==> src/rtl/vga_pattern_gen.sv <==
// VGA timing and test-pattern generator: pixel-tick divider, h/v counters and
// one registered output stage carrying RGB, syncs, enable and coordinates.
module vga_pattern_gen #(
  parameter int CLK_DIV    = 2,
  parameter int COLOR_BITS = 3,
  parameter int H_ACTIVE   = 640,
  parameter int H_FP       = 16,
  parameter int H_SYNC     = 96,
  parameter int H_BP       = 48,
  parameter int V_ACTIVE   = 480,
  parameter int V_FP       = 10,
  parameter int V_SYNC     = 2,
  parameter int V_BP       = 33
) (
  input  logic                      clk,
  input  logic                      reset,
  input  logic [1:0]                mode,
  input  logic [3*COLOR_BITS-1:0]   fg_color,
  output logic [3*COLOR_BITS-1:0]   RGB,
  output logic                      hsync,
  output logic                      vsync,
  output logic                      video_enable,
  output logic [9:0]                pixel_x,
  output logic [9:0]                pixel_y,
  output logic                      frame_start
);
  localparam int H_TOTAL = H_ACTIVE + H_FP + H_SYNC + H_BP;
  localparam int V_TOTAL = V_ACTIVE + V_FP + V_SYNC + V_BP;
  localparam int BW      = H_ACTIVE / 8;
  localparam int CW      = 3 * COLOR_BITS;

  localparam logic [3:0]  DIV_LAST = 4'(CLK_DIV - 1);
  localparam logic [9:0]  H_LAST   = 10'(H_TOTAL - 1);
  localparam logic [9:0]  V_LAST   = 10'(V_TOTAL - 1);
  localparam logic [9:0]  S_LAST   = 10'(H_ACTIVE - 1);
  localparam logic [10:0] H_ACT    = 11'(H_ACTIVE);
  localparam logic [10:0] V_ACT    = 11'(V_ACTIVE);
  localparam logic [10:0] HS_START = 11'(H_ACTIVE + H_FP);
  localparam logic [10:0] HS_END   = 11'(H_ACTIVE + H_FP + H_SYNC);
  localparam logic [10:0] VS_START = 11'(V_ACTIVE + V_FP);
  localparam logic [10:0] VS_END   = 11'(V_ACTIVE + V_FP + V_SYNC);

  // Bar index by comparison against multiples of the bar width.
  function automatic logic [CW-1:0] bar_rgb(input logic [10:0] x);
    logic [2:0] b;
    b = '0;
    for (int k = 1; k < 8; k++) begin
      if (x >= 11'(k * BW)) b = 3'(k);
    end
    return {{COLOR_BITS{b[2]}}, {COLOR_BITS{b[1]}}, {COLOR_BITS{b[0]}}};
  endfunction

  logic [3:0]    div_q, div_d;
  logic [9:0]    h_cnt_q, h_cnt_d;
  logic [9:0]    v_cnt_q, v_cnt_d;
  logic [9:0]    scroll_q, scroll_d;
  logic [1:0]    mode_q, mode_d;
  logic [CW-1:0] rgb_q, rgb_d;
  logic          hsync_q, hsync_d;
  logic          vsync_q, vsync_d;
  logic          video_enable_q, video_enable_d;
  logic [9:0]    pixel_x_q, pixel_x_d;
  logic [9:0]    pixel_y_q, pixel_y_d;
  logic          frame_start_q, frame_start_d;

  logic          tick;
  logic          h_wrap;
  logic          v_wrap;
  logic          frame_first;
  logic          active;
  logic [1:0]    mode_eff;
  logic [10:0]   h11;
  logic [10:0]   v11;
  logic [10:0]   x_sum;
  logic [10:0]   x_scr;
  logic [CW-1:0] pix;

  always_comb begin
    tick        = (div_q == DIV_LAST);
    h_wrap      = (h_cnt_q == H_LAST);
    v_wrap      = (v_cnt_q == V_LAST);
    frame_first = (h_cnt_q == 10'd0) && (v_cnt_q == 10'd0);
    h11         = {1'b0, h_cnt_q};
    v11         = {1'b0, v_cnt_q};
    active      = (h11 < H_ACT) && (v11 < V_ACT);

    div_d    = tick ? 4'd0 : div_q + 4'd1;
    h_cnt_d  = h_cnt_q;
    v_cnt_d  = v_cnt_q;
    scroll_d = scroll_q;
    mode_d   = mode_q;
    if (tick) begin
      h_cnt_d = h_wrap ? 10'd0 : h_cnt_q + 10'd1;
      if (h_wrap) begin
        v_cnt_d = v_wrap ? 10'd0 : v_cnt_q + 10'd1;
        if (v_wrap) scroll_d = (scroll_q == S_LAST) ? 10'd0 : scroll_q + 10'd1;
      end
      if (frame_first) mode_d = mode;
    end

    // The (0,0) pixel already uses the mode latched on that same tick.
    mode_eff = frame_first ? mode : mode_q;

    x_sum = h11 + {1'b0, scroll_q};
    x_scr = (x_sum >= H_ACT) ? x_sum - H_ACT : x_sum;

    case (mode_eff)
      2'd0:    pix = fg_color;
      2'd1:    pix = bar_rgb(h11);
      2'd2:    pix = (h_cnt_q[5] ^ v_cnt_q[5]) ? fg_color : '0;
      default: pix = bar_rgb(x_scr);
    endcase
    if (!active) pix = '0;

    rgb_d          = rgb_q;
    hsync_d        = hsync_q;
    vsync_d        = vsync_q;
    video_enable_d = video_enable_q;
    pixel_x_d      = pixel_x_q;
    pixel_y_d      = pixel_y_q;
    frame_start_d  = tick && frame_first;
    if (tick) begin
      rgb_d          = pix;
      hsync_d        = !((h11 >= HS_START) && (h11 < HS_END));
      vsync_d        = !((v11 >= VS_START) && (v11 < VS_END));
      video_enable_d = active;
      pixel_x_d      = h_cnt_q;
      pixel_y_d      = v_cnt_q;
    end
  end

  always_ff @(posedge clk) begin
    if (!reset) begin
      div_q          <= '0;
      h_cnt_q        <= '0;
      v_cnt_q        <= '0;
      scroll_q       <= '0;
      mode_q         <= '0;
      rgb_q          <= '0;
      hsync_q        <= 1'b1;
      vsync_q        <= 1'b1;
      video_enable_q <= 1'b0;
      pixel_x_q      <= '0;
      pixel_y_q      <= '0;
      frame_start_q  <= 1'b0;
    end else begin
      div_q          <= div_d;
      h_cnt_q        <= h_cnt_d;
      v_cnt_q        <= v_cnt_d;
      scroll_q       <= scroll_d;
      mode_q         <= mode_d;
      rgb_q          <= rgb_d;
      hsync_q        <= hsync_d;
      vsync_q        <= vsync_d;
      video_enable_q <= video_enable_d;
      pixel_x_q      <= pixel_x_d;
      pixel_y_q      <= pixel_y_d;
      frame_start_q  <= frame_start_d;
    end
  end

  assign RGB          = rgb_q;
  assign hsync        = hsync_q;
  assign vsync        = vsync_q;
  assign video_enable = video_enable_q;
  assign pixel_x      = pixel_x_q;
  assign pixel_y      = pixel_y_q;
  assign frame_start  = frame_start_q;

endmodule

==> config.mk <==
export PLATFORM = asap7
export DESIGN_NAME = vga_pattern_gen
export DESIGN_NICKNAME = d
export VERILOG_FILES = /design/src/rtl/vga_pattern_gen.sv
export SDC_FILE = /design/constraint.sdc
export NUM_CORES = 1
export LEC_CHECK = 0
export BUFFER_PORTS_ARGS = -buffer_cell BUFx2_ASAP7_75t_R
export CELL_PAD_IN_SITES_DETAIL_PLACEMENT = 0
export CELL_PAD_IN_SITES_GLOBAL_PLACEMENT = 1
export CORE_MARGIN = 1
export CORE_UTILIZATION = 48
export CORNER = BC
export CTS_CLUSTER_DIAMETER = 40
export CTS_CLUSTER_SIZE = 40
export DETAILED_ROUTE_END_ITERATION = 6
export GPL_TIMING_DRIVEN = 1
export PLACE_DENSITY = 0.8
export SYNTH_ARGS = -nofsm -noshare
export SYNTH_HDL_FRONTEND = slang
export SYNTH_SLANG_ARGS = --single-unit
export TNS_END_PERCENT = 50
==> constraint.sdc <==
# times in ps, capacitances in fF
create_clock -name clk -period 380 [get_ports clk]
set_clock_uncertainty 20 [all_clocks]
set_input_delay 76 -clock clk [delete_from_list [all_inputs] [get_ports clk]]
set_output_delay 76 -clock clk [all_outputs]
set_load 2 [all_outputs]
[Yosys cells after proc, flatten, opt, wreduce, memory -nomap -nowiden]
Cells that the tools add are included.
Cells by class
  reduce and logical (&&, ||, !) cells: 13
  add/sub/neg operators: 6
  mux-type cells: 22
  $lt $le $gt $ge: 21
  multiply operators: 0
  divide/modulo/power cells: 0
  equality and inequality tests: 6
  bitwise gates (word level): 2
  shift-type cells: 0
Operator list (number)
  $ge 10x9->1 const B: 4
  $mux 3: 12
  $ge 11x9->1 const B: 3
  $add 10x1->10 const B: 3
  $eq 10x10->1 const B: 3
  $mux 10: 3
  $pmux 9 s3: 1
  $ge 11x10->1 const B: 2
  $ge 11x8->1 const B: 2
  $ge 10x10->1 const B: 2
  $ge 10x8->1 const B: 2
  $logic_not 10->1: 2
  $lt 10x10->1 const B: 2
  $lt 10x9->1 const B: 2
  $mux 9: 2
  $add 10x10->11: 1
  $ge 11x7->1 const B: 1
  $mux 11: 1
  $sub 11x10->11 const B: 1
  $ge 10x7->1 const B: 1
  $logic_and 1x1->1: 5
  $add 4x1->4 const B: 1
  $eq 4x1->1 const B: 1
  $reduce_and 3->1: 1
  10 further kinds: 12
Word-level totals
  memories: 0
  input bits: 13
  bits in writable memories: 0
  bits in read-only memories: 0
  register bits: 69
  latch bits: 0
  logic and storage cells: 82

[Logic depth before layout (Yosys ltp)]
Gate-level depths: netlist of the first run.
  depth after elaboration: 13
  mapped depth: 13
  depth with buffers taken out: 10

[Least setup slack after synthesis of the first run]
OpenSTA, ideal clock, no wires.
  path kind: reg-to-reg
  start: register div_q[1]
  end: register scroll_q[9]
  cell stages (with the launch flop): 12
  buffers on the path: 1
  arrival: 310.9 ps
  setup slack: 34.1 ps
  period minus slack after synthesis: 345.9 ps
  data required time: 344.9 ps
  cells stage by stage: DFFHQNx1 > INVx1 > OR5x1 > OR5x1 > OR2x2 > OR5x1 > OR3x1 > OR2x2 > BUFx6f > OR3x1 > AOI21x1 > OA21x2
Between the ends
  word-level cells in the longest chain between the ends: 2
RTL lines
  start, declared: line 53  | logic [3:0] div_q, div_d;
  start signal, assigned: line 147  | div_q <= div_d;
  $eq 4x1->1: line 79  | tick = (div_q == DIV_LAST);
  $reduce_and 3->1 (no line)
  end signal, assigned: line 150  | scroll_q <= scroll_d;
  end, declared: line 56  | logic [9:0] scroll_q, scroll_d;
Every way passes these cells.
A chain may end at the register's enable or synchronous reset.

[Worst setup path after layout of the first run]
  start: register h_cnt_q[5]
  end: register rgb_q[0], in the netlist RGB[0]
Between the ends
  word-level cells in the longest chain between the ends: 13
  elaborated cells between the ends (all ways): 44
  classes of those cells: add/sub: 2; order compare: 16; eq/ne: 2; mux: 19; bitwise: 1; reduce/logical: 4
RTL lines
  start, declared: line 54  | logic [9:0] h_cnt_q, h_cnt_d;
  start signal, assigned: line 148  | h_cnt_q <= h_cnt_d;
  $add 10x10->11: line 104  | x_sum = h11 + {1'b0, scroll_q};
  $sub 11x10->11 or $ge 11x10->1 (tied branches): line 105  | x_scr = (x_sum >= H_ACT) ? x_sum - H_ACT : x_sum;
  $mux 11: line 105
  $ge 11x7->1: line 48  | if (x >= 11'(k * BW)) b = 3'(k);
  $mux 1: line 48
  $mux 3 (6 in series): line 48
  $pmux 9 s3: line 107  | case (mode_eff)
  $mux 9 *: line 113  | if (!active) pix = '0;
  end signal, assigned: line 152  | rgb_q <= rgb_d;
  end, declared: line 58  | logic [CW-1:0] rgb_q, rgb_d;
Every way passes the cells marked *; elsewhere a longest branch is shown, timed or not.

==> results of run 1 <==
how the worst max path moves through the flow:
stage,start,endpoint,slack [ps],cells after the start
2_1_floorplan,div_q[1]$_SDFF_PP0_,scroll_q[9]$_SDFFE_PN0P_,34,11
3_3_place_gp,h_cnt_q[5]$_SDFFE_PN0P_,RGB[2]$_SDFFE_PN0P_,24,10
3_5_place_dp,h_cnt_q[5]$_SDFFE_PN0P_,RGB[2]$_SDFFE_PN0P_,22,10
4_1_cts,h_cnt_q[5]$_SDFFE_PN0P_,RGB[0]$_SDFFE_PN0P_,23,10
5_1_grt,h_cnt_q[5]$_SDFFE_PN0P_,RGB[0]$_SDFFE_PN0P_,8,10
6_report,h_cnt_q[5]$_SDFFE_PN0P_,RGB[0]$_SDFFE_PN0P_,19,10
per-stage QoR:
stage               hold slack (ps)  instance area (um^2)  setup slack [ps]
finish                         24.2                  71.1              18.6
detailed placement             24.9                  68.9              21.9
floorplan                      23.2                  64.8              34.1
global route                   21.7                  71.1              8.39
CTS                            22.8                  71.1              22.5
global placement               24.6                  68.9              24.2
final cells by class:
type                       instances  area, um^2
fill                             724        59.9
multi-input combinational        355        38.6
sequential                        69        20.1
timing repair buffer              71        5.61
tap                               84        2.45
clock buffer                      13        2.14
inverter                          48        2.10
clock inverter                     1      0.0729
Yosys cell counts, drive strengths merged:
cell | instances | share of area, %
INV | 48 | 3.2
AOI21 | 8 | 1.4
OAI22 | 9 | 2.0
OA31 | 2 | 0.68
AOI221 | 2 | 0.63
AO21 | 20 | 2.7
MAJ | 4 | 0.81
NOR2 | 6 | 0.81
AO221 | 9 | 2.0
OA21 | 9 | 1.4
NAND2 | 65 | 8.8
NAND3 | 8 | 2.0
XOR2 | 12 | 3.0
OR2 | 11 | 1.5
XNOR2 | 8 | 2.0
OAI21 | 8 | 1.4
AO211 | 3 | 1.1
OA22 | 2 | 0.45
AND3 | 37 | 5.0
OR3 | 20 | 2.7
BUF | 48 | 6.1
AND2 | 30 | 4.1
AOI211 | 4 | 1.1
NOR3 | 2 | 0.50
AO32 | 6 | 1.1
AOI22 | 2 | 0.45
AND4 | 10 | 1.6
DFFHQN | 69 | 31
OA211 | 27 | 4.9
AND5 | 9 | 1.6
AO222 | 2 | 0.54
AO22 | 4 | 0.81
OR4 | 11 | 1.7
OR5 | 5 | 0.90
sequential cells by signal (all words and copies together), names as in the netlist:
signal        count
mode_q            2
RGB               9
scroll_q         10
v_cnt_q          10
h_cnt_q          10
div_q             4
pixel_y          10
hsync             1
video_enable      1
frame_start       1
pixel_x          10
vsync             1
placed cells by master, fill, tap and decap left out, types with 9 or more instances in the layout:
cell / n
OR4x1: 11
OR3x1: 20
AND5x1: 9
AND4x1: 10
OR2x2: 11
INVx1: 48
AND3x1: 36
OA211x2: 27
BUFx4: 9
AO21x1: 20
BUFx2: 45
OA21x2: 9
NAND2x1: 65
OAI22x1: 9
DFFHQNx1: 69
BUFx3: 25
AND2x2: 30
AO221x1: 9
XOR2x2: 12
routing by layer:
layer	wire, um	GRT usage (%)	vias up
M5	33	2.93	0
M3	592	16.5	185
M1	-	-	1898
M2	517	19.0	2581
M6	0	0	0
M4	74	1.88	34
M7	0	0	-
critical path: cells and delay by family (launching register included):
kind / cells / cell delay [ps]
simple gates: 5 / 124
compound gates: 4 / 97
flops: 1 / 65
xor+xnor: 1 / 47
cell families after synthesis:
family / synth area share, %
adder cells (fa/ha/maj): 0.810
flip-flops: 31.1
AND/OR/NAND/NOR: 31.2
buffers and inverters: 9.32
AO/OA/AOI/OAI: 22.7
XOR/XNOR: 4.95
power by group through the flow:
stage / Sequential [mW] / Clock, mW / Combinational (mW)
after global placement: 0.308 / 0 / 0.0965
after detailed placement: 0.308 / 0 / 0.0968
final: 0.298 / 0.252 / 0.0965
after floorplan: 0.307 / 0 / 0.0801
after global routing: 0.299 / 0.261 / 0.102
after CTS: 0.298 / 0.254 / 0.0971
==> flow_summary.json, run 1 <==
{
  "status": "complete, no violations",
  "holdPathEnd": "RGB[3]$_SDFFE_PN0P_",
  "io_buffers": 45,
  "min_period_ps": 361,
  "yosysSeqAreaShare_pct": 31.1,
  "cts_setup_buffers": 0,
  "fp.dieH_um": 13.6,
  "worstSetupPathType": "reg -> reg",
  "arrival_ps": 385,
  "post-route-period-util_pct": 95.1,
  "netSwitchingFraction_pct": 24.2,
  "path_cells": "XOR2x2, AND5x1, AOI21x1, AND4x1, AOI221x1, AOI21x1, NOR3x1, AO222x2, OR4x1, AND2x2",
  "path_max_fanout": 12,
  "first_global_vias": 4313,
  "cp_common_cell": "AOI21x1",
  "nets": 567,
  "rows": 42,
  "min_path_type": "in -> reg",
  "maxCapViolations": 0,
  "clk_latency_ps": 47,
  "placed_cells": 627,
  "setup_viol": 0,
  "p_leak_nw": 48.6,
  "final_util_pct": 54.3,
  "dp_hpwl_um": 920,
  "r2r_cells": 10,
  "pwr-share-seq_pct": 46.1,
  "fin_cells": 641,
  "drive_gt1_share_pct": 35.2,
  "avgRoutedWirePerCell_um": 1.90,
  "cts_buffers": 9,
  "max_freq_mhz": 2770,
  "cpPeakStageDelay_ps": 65,
  "synth.cell_area_um2": 64.8,
  "hold_buffers": 0,
  "finalHoldViolCount": 0,
  "drv_slew": 0,
  "worst_setup_path_start_kind": "register",
  "switchingPower_mw": 0.157,
  "timing.setup.tns_ps": 0,
  "grt_usage_pct": 8.27,
  "total_power_mw": 0.646,
  "hold_path_depth": 2,
  "powerDensity_nw_per_um2": 9090,
  "via_per_inst": 7.33,
  "grt_max_degree": 62,
  "cts.sinks": 69,
  "cts.htree.levels": 3,
  "overflow": 0,
  "antenna_cells": 0,
  "slew_headroom_pct": 60.6,
  "clkPwrFrac_pct": 38.9,
  "avgSynthCellArea_um2": 0.125,
  "vdd_drop_max_v": 0.00383,
  "ant_nets": 0,
  "first_pass_iters": 4,
  "tightest_slew_ps": 126,
  "internal_power_mw": 0.490,
  "rsz0062_at_grt": "no",
  "area_growth_syn_to_layout_pct": 9.79,
  "gp_congestion": 0.576,
  "clock-root-buffer": "BUFx4",
  "netlist_instances": 520,
  "cts_tree": "done",
  "vias": 4698,
  "post_cts_resized": 0,
  "dieArea_um2": 185,
  "synth-seq-cells": 69,
  "wl_um": 1220,
  "slowest_stage": "DFFHQNx1",
  "grt_pass1_wl_um": 1970,
  "start_util_pct": 49.4,
  "worst_r2r_startpoint": "h_cnt_q[5]$_SDFFE_PN0P_",
  "end_kind": "register",
  "die_w_um": 13.6,
  "syn-num-nets": 533,
  "cts_buffer_depth": 2,
  "hp-start": "fg_color[3]",
  "pin_count": 46,
  "drtIter0Drc": 118,
  "core_area_um2": 131,
  "ff2ff_setup_slack_ps": 19,
  "regToRegEndpoint": "RGB[0]$_SDFFE_PN0P_",
  "drc": 0,
  "ys_types": 38,
  "combPwrFrac_pct": 14.9,
  "yosys_warnings": 1,
  "cts.clk_slew.worst_paths_ps": 18,
  "required_ps": 404
}
(Power assumes the default switching activity.)
==> run 2: changes to the inputs <==
--- a/config.mk
+++ b/config.mk
@@ -9,13 +9,13 @@
 export CELL_PAD_IN_SITES_DETAIL_PLACEMENT = 0
 export CELL_PAD_IN_SITES_GLOBAL_PLACEMENT = 1
 export CORE_MARGIN = 1
-export CORE_UTILIZATION = 48
+export CORE_UTILIZATION = 43
 export CORNER = BC
 export CTS_CLUSTER_DIAMETER = 40
 export CTS_CLUSTER_SIZE = 40
 export DETAILED_ROUTE_END_ITERATION = 6
 export GPL_TIMING_DRIVEN = 1
-export PLACE_DENSITY = 0.8
+export PLACE_DENSITY = 0.75
 export SYNTH_ARGS = -nofsm -noshare
 export SYNTH_HDL_FRONTEND = slang
 export SYNTH_SLANG_ARGS = --single-unit
==> constraint.sdc (replaced) <==
# times in ps, capacitances in fF
create_clock -name clk -period 320 [get_ports clk]
set_clock_uncertainty 20 [all_clocks]
set_input_delay 64 -clock clk [delete_from_list [all_inputs] [get_ports clk]]
set_output_delay 64 -clock clk [all_outputs]
set_load 2 [all_outputs]
==> flow_summary.json, run 2 (synthesis gave the netlist of run 1 again) <==
{
  "status": "complete, but fails checks",
  "violations": "negative setup slack",
  "required_ps": 346,
  "switchingPower_mw": 0.196,
  "globalRoutem4Util_pct": 2.50,
  "combPwrFrac_pct": 15.7,
  "drv_slew": 0,
  "total_power_mw": 0.786,
  "min_period_ps": 321,
  "gr-max-usage-layer": "M2",
  "fin_ws_ps": -1.11,
  "pwr-share-seq_pct": 44.9,
  "cts_tree": "done",
  "r2r_cells": 11,
  "final_util_pct": 53.7,
  "cts.clk_slew.worst_paths_ps": 18,
  "ff2ff_setup_slack_ps": -1,
  "worstSetupPathType": "reg -> reg",
  "first_global_vias": 4637,
  "clkPwrFrac_pct": 39.4,
  "use_m3_pct": 16.9,
  "end_kind": "register",
  "layout_commonest_cell": "BUFx3",
  "internal_power_mw": 0.590,
  "avgRoutedWirePerCell_um": 1.85,
  "cts_buffer_depth": 2,
  "tightest_slew_ps": 96.9,
  "die_w_um": 14.3,
  "crit_path_end": "RGB[2]$_SDFFE_PN0P_",
  "ant_nets": 0,
  "regToRegEndpoint": "RGB[2]$_SDFFE_PN0P_",
  "vias": 5044,
  "clk_latency_ps": 48,
  "drive_gt1_share_pct": 46.5,
  "m4WireLength_um": 86,
  "rsz0062_at_grt": "yes",
  "io_buffers": 45,
  "place_area_um2": 75.5,
  "slew_headroom_pct": 69.7,
  "core_area_um2": 148,
  "drtIter0Drc": 107,
  "cts_buffers": 9,
  "min_path_type": "in -> reg",
  "stdcell_area_um2": 79.6,
  "p_leak_nw": 61.1,
  "finalHoldViolCount": 0,
  "maxCapViolations": 0,
  "wl_m3_um": 680,
  "pin_count": 46,
  "fp.dieH_um": 14.3,
  "rows": 45,
  "drc": 0,
  "crit_start": "scroll_q[4]$_SDFFE_PN0P_",
  "path_max_fanout": 6,
  "powerDensity_nw_per_um2": 9870,
  "first_pass_iters": 3,
  "area_growth_syn_to_layout_pct": 22.9,
  "post-route-period-util_pct": 100,
  "vdd_drop_max_v": 0.00370,
  "grt_usage_pct": 8.14,
  "layout_common_cells": "92 x BUFx3, 62 x DFFHQNx1, 61 x NAND2x1",
  "start_util_pct": 43.7,
  "antenna_cells": 0,
  "m2Wirelength_um": 551,
  "worst_setup_path_start_kind": "register",
  "overflow": 0,
  "via_per_inst": 6.95,
  "gp_congestion": 0.559,
  "dieArea_um2": 204,
  "cts.sinks": 69,
  "setup_viol": 1,
  "fillers": 766,
  "grt_max_degree": 62,
  "grt_pass1_wl_um": 2180,
  "worst_r2r_startpoint": "scroll_q[4]$_SDFFE_PN0P_",
  "wl_um": 1340,
  "dp_hpwl_um": 1040,
  "netSwitchingFraction_pct": 24.9,
  "max_freq_mhz": 3110,
  "nets": 644,
  "worst_hold_slack_ps": 10.6,
  "arrival_ps": 347,
  "clock-root-buffer": "BUFx4",
  "cts.htree.levels": 3,
  "grtUsagem2_pct": 18.0
}
## run 2: cell types whose count changed in the layout (fill, tap and decap cells not counted), sizes merged
cell  delta
INV      +1
BUF     +78
## run 2: power by group through the flow
stage	registers, mW	logic, mW	clock network [mW]
floorplan	0.364	0.0952	0
global placement	0.365	0.123	0
finish	0.353	0.123	0.310
global route	0.353	0.129	0.322
CTS	0.353	0.124	0.312
detailed placement	0.365	0.123	0
## run 2: per-layer routing
metal,up-vias,part of all wire [%]
M4,33,6.4
M3,231,51
M7,-,0
M5,0,1.9
M6,0,0
M2,2727,41
M1,2053,-
## run 2: worst min-delay path by stage
stage,endpoint,startpoint,depth (start not counted)
detailed placement,video_enable$_SDFFE_PN0P_,video_enable$_SDFFE_PN0P_,2
CTS,RGB[5]$_SDFFE_PN0P_,fg_color[5],2
finish,RGB[5]$_SDFFE_PN0P_,fg_color[5],2
global route,RGB[5]$_SDFFE_PN0P_,fg_color[5],2
global placement,vsync$_SDFFE_PN1P_,vsync$_SDFFE_PN1P_,2
floorplan,hsync$_SDFFE_PN1P_,hsync$_SDFFE_PN1P_,2
## run 2: worst max-delay path: stages, from the launching register on
cell,delay (ps)
DFFHQNx2,52
XOR2x2,32
BUFx6f,14
AND4x1,22
AO211x2,21
AO21x2,24
AOI221x1,25
AOI21x1,22
NOR3x1,11
AO222x2,33
OR4x1,25
AND2x2,15
## run 2: per-stage QoR
step,setup WS [ps],std cells,TNS [ps]
3_3_place_gp,-3.59,699,-11.4
6_report,-1.11,726,-1.11
3_5_place_dp,-5.11,699,-23.6
5_1_grt,-8.93,726,-32.0
2_1_floorplan,-20.0,520,-54.2
4_1_cts,0.348,717,0
## run 2: timing repair
| item | 4_1_cts | 5_1_grt |
|---|---|---|
| setup endpoints to repair | 6 | 9 |
| resized for setup | 6 | 14 |
| pin swaps | 3 | 12 |
| hold buffers | 0 | 0 |
| setup buffers | 2 | 9 |
## run 2: final cells by class
| cell class | instances | area, um^2 | area share [%] |
|---|---|---|---|
| clock buffer | 14 | 2.17 | 2.73 |
| timing repair buffer | 148 | 12.8 | 16.1 |
| clock inverter | 2 | 0.190 | 0.238 |
| multi-input combinational | 355 | 39.5 | 49.6 |
| sequential | 69 | 20.2 | 25.4 |
| inverter | 48 | 2.10 | 2.64 |
| tap | 90 | 2.62 | 3.30 |
==> run 3: changes to the inputs <==
--- a/config.mk
+++ b/config.mk
@@ -9,13 +9,13 @@
 export CELL_PAD_IN_SITES_DETAIL_PLACEMENT = 0
 export CELL_PAD_IN_SITES_GLOBAL_PLACEMENT = 1
 export CORE_MARGIN = 1
-export CORE_UTILIZATION = 43
+export CORE_UTILIZATION = 40
 export CORNER = BC
 export CTS_CLUSTER_DIAMETER = 40
 export CTS_CLUSTER_SIZE = 40
 export DETAILED_ROUTE_END_ITERATION = 6
 export GPL_TIMING_DRIVEN = 1
-export PLACE_DENSITY = 0.75
+export PLACE_DENSITY = 0.71
 export SYNTH_ARGS = -nofsm -noshare
 export SYNTH_HDL_FRONTEND = slang
 export SYNTH_SLANG_ARGS = --single-unit
==> flow_summary.json, run 3 (synthesis gave the netlist of run 1 again) <==
{
  "rsz0062_at_grt": "yes",
  "drtIter0Drc": 113,
  "max_freq_mhz": 3100,
  "powerDensity_nw_per_um2": 8770,
  "globalRoutem4Util_pct": 2.08,
  "violations": "negative setup slack",
  "gr-max-usage-layer": "M2",
  "drv_slew": 0,
  "cts.htree.levels": 3,
  "first_global_vias": 4673,
  "post-route-period-util_pct": 101,
  "cts_buffers": 9,
  "via_per_inst": 6.87,
  "drive_gt1_share_pct": 47.2,
  "rows": 46,
  "cp_common_cell": "AO32x1",
  "stdcell_area_um2": 79.4,
  "dp_hpwl_um": 1050,
  "wl_um": 1360,
  "worst_setup_path_start_kind": "register",
  "layout_common_cells": "98 x BUFx3, 62 x NAND2x1, 58 x DFFHQNx1",
  "core_area_um2": 158,
  "min_period_ps": 322,
  "io_buffers": 45,
  "dieArea_um2": 217,
  "tightest_slew_ps": 102,
  "grtUsagem2_pct": 17.6,
  "first_pass_iters": 4,
  "nets": 650,
  "path_max_fanout": 5,
  "avgRoutedWirePerCell_um": 1.86,
  "vdd_drop_max_v": 0.00239,
  "worstSetupPathType": "reg -> reg",
  "layout_commonest_cell": "BUFx3",
  "clk_latency_ps": 46,
  "setup_viol": 3,
  "fp.dieH_um": 14.7,
  "die_w_um": 14.7,
  "antenna_cells": 0,
  "arrival_ps": 346,
  "drc": 0,
  "vias": 5030,
  "start_util_pct": 41.1,
  "min_path_type": "in -> reg",
  "place_area_um2": 75.7,
  "maxCapViolations": 0,
  "cts.clk_slew.worst_paths_ps": 16,
  "clock-root-buffer": "BUFx4",
  "overflow": 0,
  "cts_tree": "done",
  "final_util_pct": 50.4,
  "slew_headroom_pct": 68.0,
  "grt_max_degree": 62,
  "finalHoldViolCount": 0,
  "ant_nets": 0,
  "slowest_stage": "DFFHQNx2",
  "fin_ws_ps": -2.26,
  "status": "complete, but fails checks",
  "cts_buffer_depth": 2,
  "cts.sinks": 69,
  "area_growth_syn_to_layout_pct": 22.5,
  "use_m3_pct": 16.2,
  "pin_count": 46,
  "grt_pass1_wl_um": 2180,
  "cpPeakStageDelay_ps": 53,
  "required_ps": 343,
  "hold_buffers": 0,
  "path_cells": "BUFx6f, XOR2x1, OR3x1, OA211x2, AND2x4, AO21x1, AO32x1, AO32x1, AO222x2, OR4x1, AND2x2",
  "end_kind": "register",
  "grt_usage_pct": 7.80,
  "p_leak_nw": 60.7,
  "gp_congestion": 0.540
}
==> run 3: cell count changes in the layout (fill, tap and decap cells not counted), moves of 2 or more <==
cell and change:
DFFHQNx1 -4, DFFHQNx2 +4, BUFx3 +6, BUFx12 -2
==> run 3: worst paths after layout <==
path                            from  slack, ps  depth (start not counted)             endpoint
min                      fg_color[5]         12                          2  RGB[5]$_SDFFE_PN0P_
min reg2reg       vsync$_SDFFE_PN1P_         25                          2   vsync$_SDFFE_PN1P_
max          h_cnt_q[5]$_SDFFE_PN0P_         -2                         11  RGB[2]$_SDFFE_PN0P_
max reg2reg  h_cnt_q[5]$_SDFFE_PN0P_         -2                         11  RGB[2]$_SDFFE_PN0P_
==> run 3: report_power, final <==
group          switching (mW)  internal (mW)
clock                   0.111          0.105
combinational          0.0637         0.0626
sequential            0.00630          0.347
==> run 3: layout make-up <==
cell class / count / area [um^2]
clock buffers: 13 / 1.41
clock inverters: 1 / 0.0729
fillers: 818 / 78.3
inverters: 48 / 2.10
multi-input cells: 356 / 39.6
flip-flops and latches: 69 / 20.3
well taps: 92 / 2.68
repair buffers: 153 / 13.3
==> run 3: what timing repair did <==
action,4_1_cts,5_1_grt
setup buffers,5,8
endpoints found under the setup margin,8,8
pin swaps,11,26
resized for setup,15,9
gates cloned,1,0
==> run 3: per-stage QoR <==
| stage | total power, mW | hold slack [ps] | setup slack [ps] | setup TNS [ps] | cells |
|---|---|---|---|---|---|
| global route | 0.714 | 10.0 | -8.63 | -24.1 | 732 |
| finish | 0.696 | 12.4 | -2.26 | -4.44 | 732 |
| CTS | 0.700 | 11.5 | -1.47 | -2.20 | 724 |
| global placement | 0.491 | 24.6 | -8.76 | -43.6 | 704 |
| floorplan | 0.459 | 23.2 | -20.0 | -54.2 | 520 |
| detailed placement | 0.492 | 24.9 | -9.93 | -64.9 | 704 |
==> run 3: critical path, delay by kind of cell, from the launching register on <==
| family | cells | cell delay (ps) |
|---|---|---|
| DFF | 1 | 53 |
| xor gates and xnor gates | 1 | 22 |
| and+or+nand+nor | 4 | 80 |
| AOI/OAI and AO/OA | 5 | 125 |
| buffers and inverters | 1 | 18 |
==> run 3: metal layers <==
metal	routed length [um]	vias up
M6	0	0
M5	30	0
M2	553	2737
M3	687	195
M4	87	34
M7	0	-
M1	-	2064
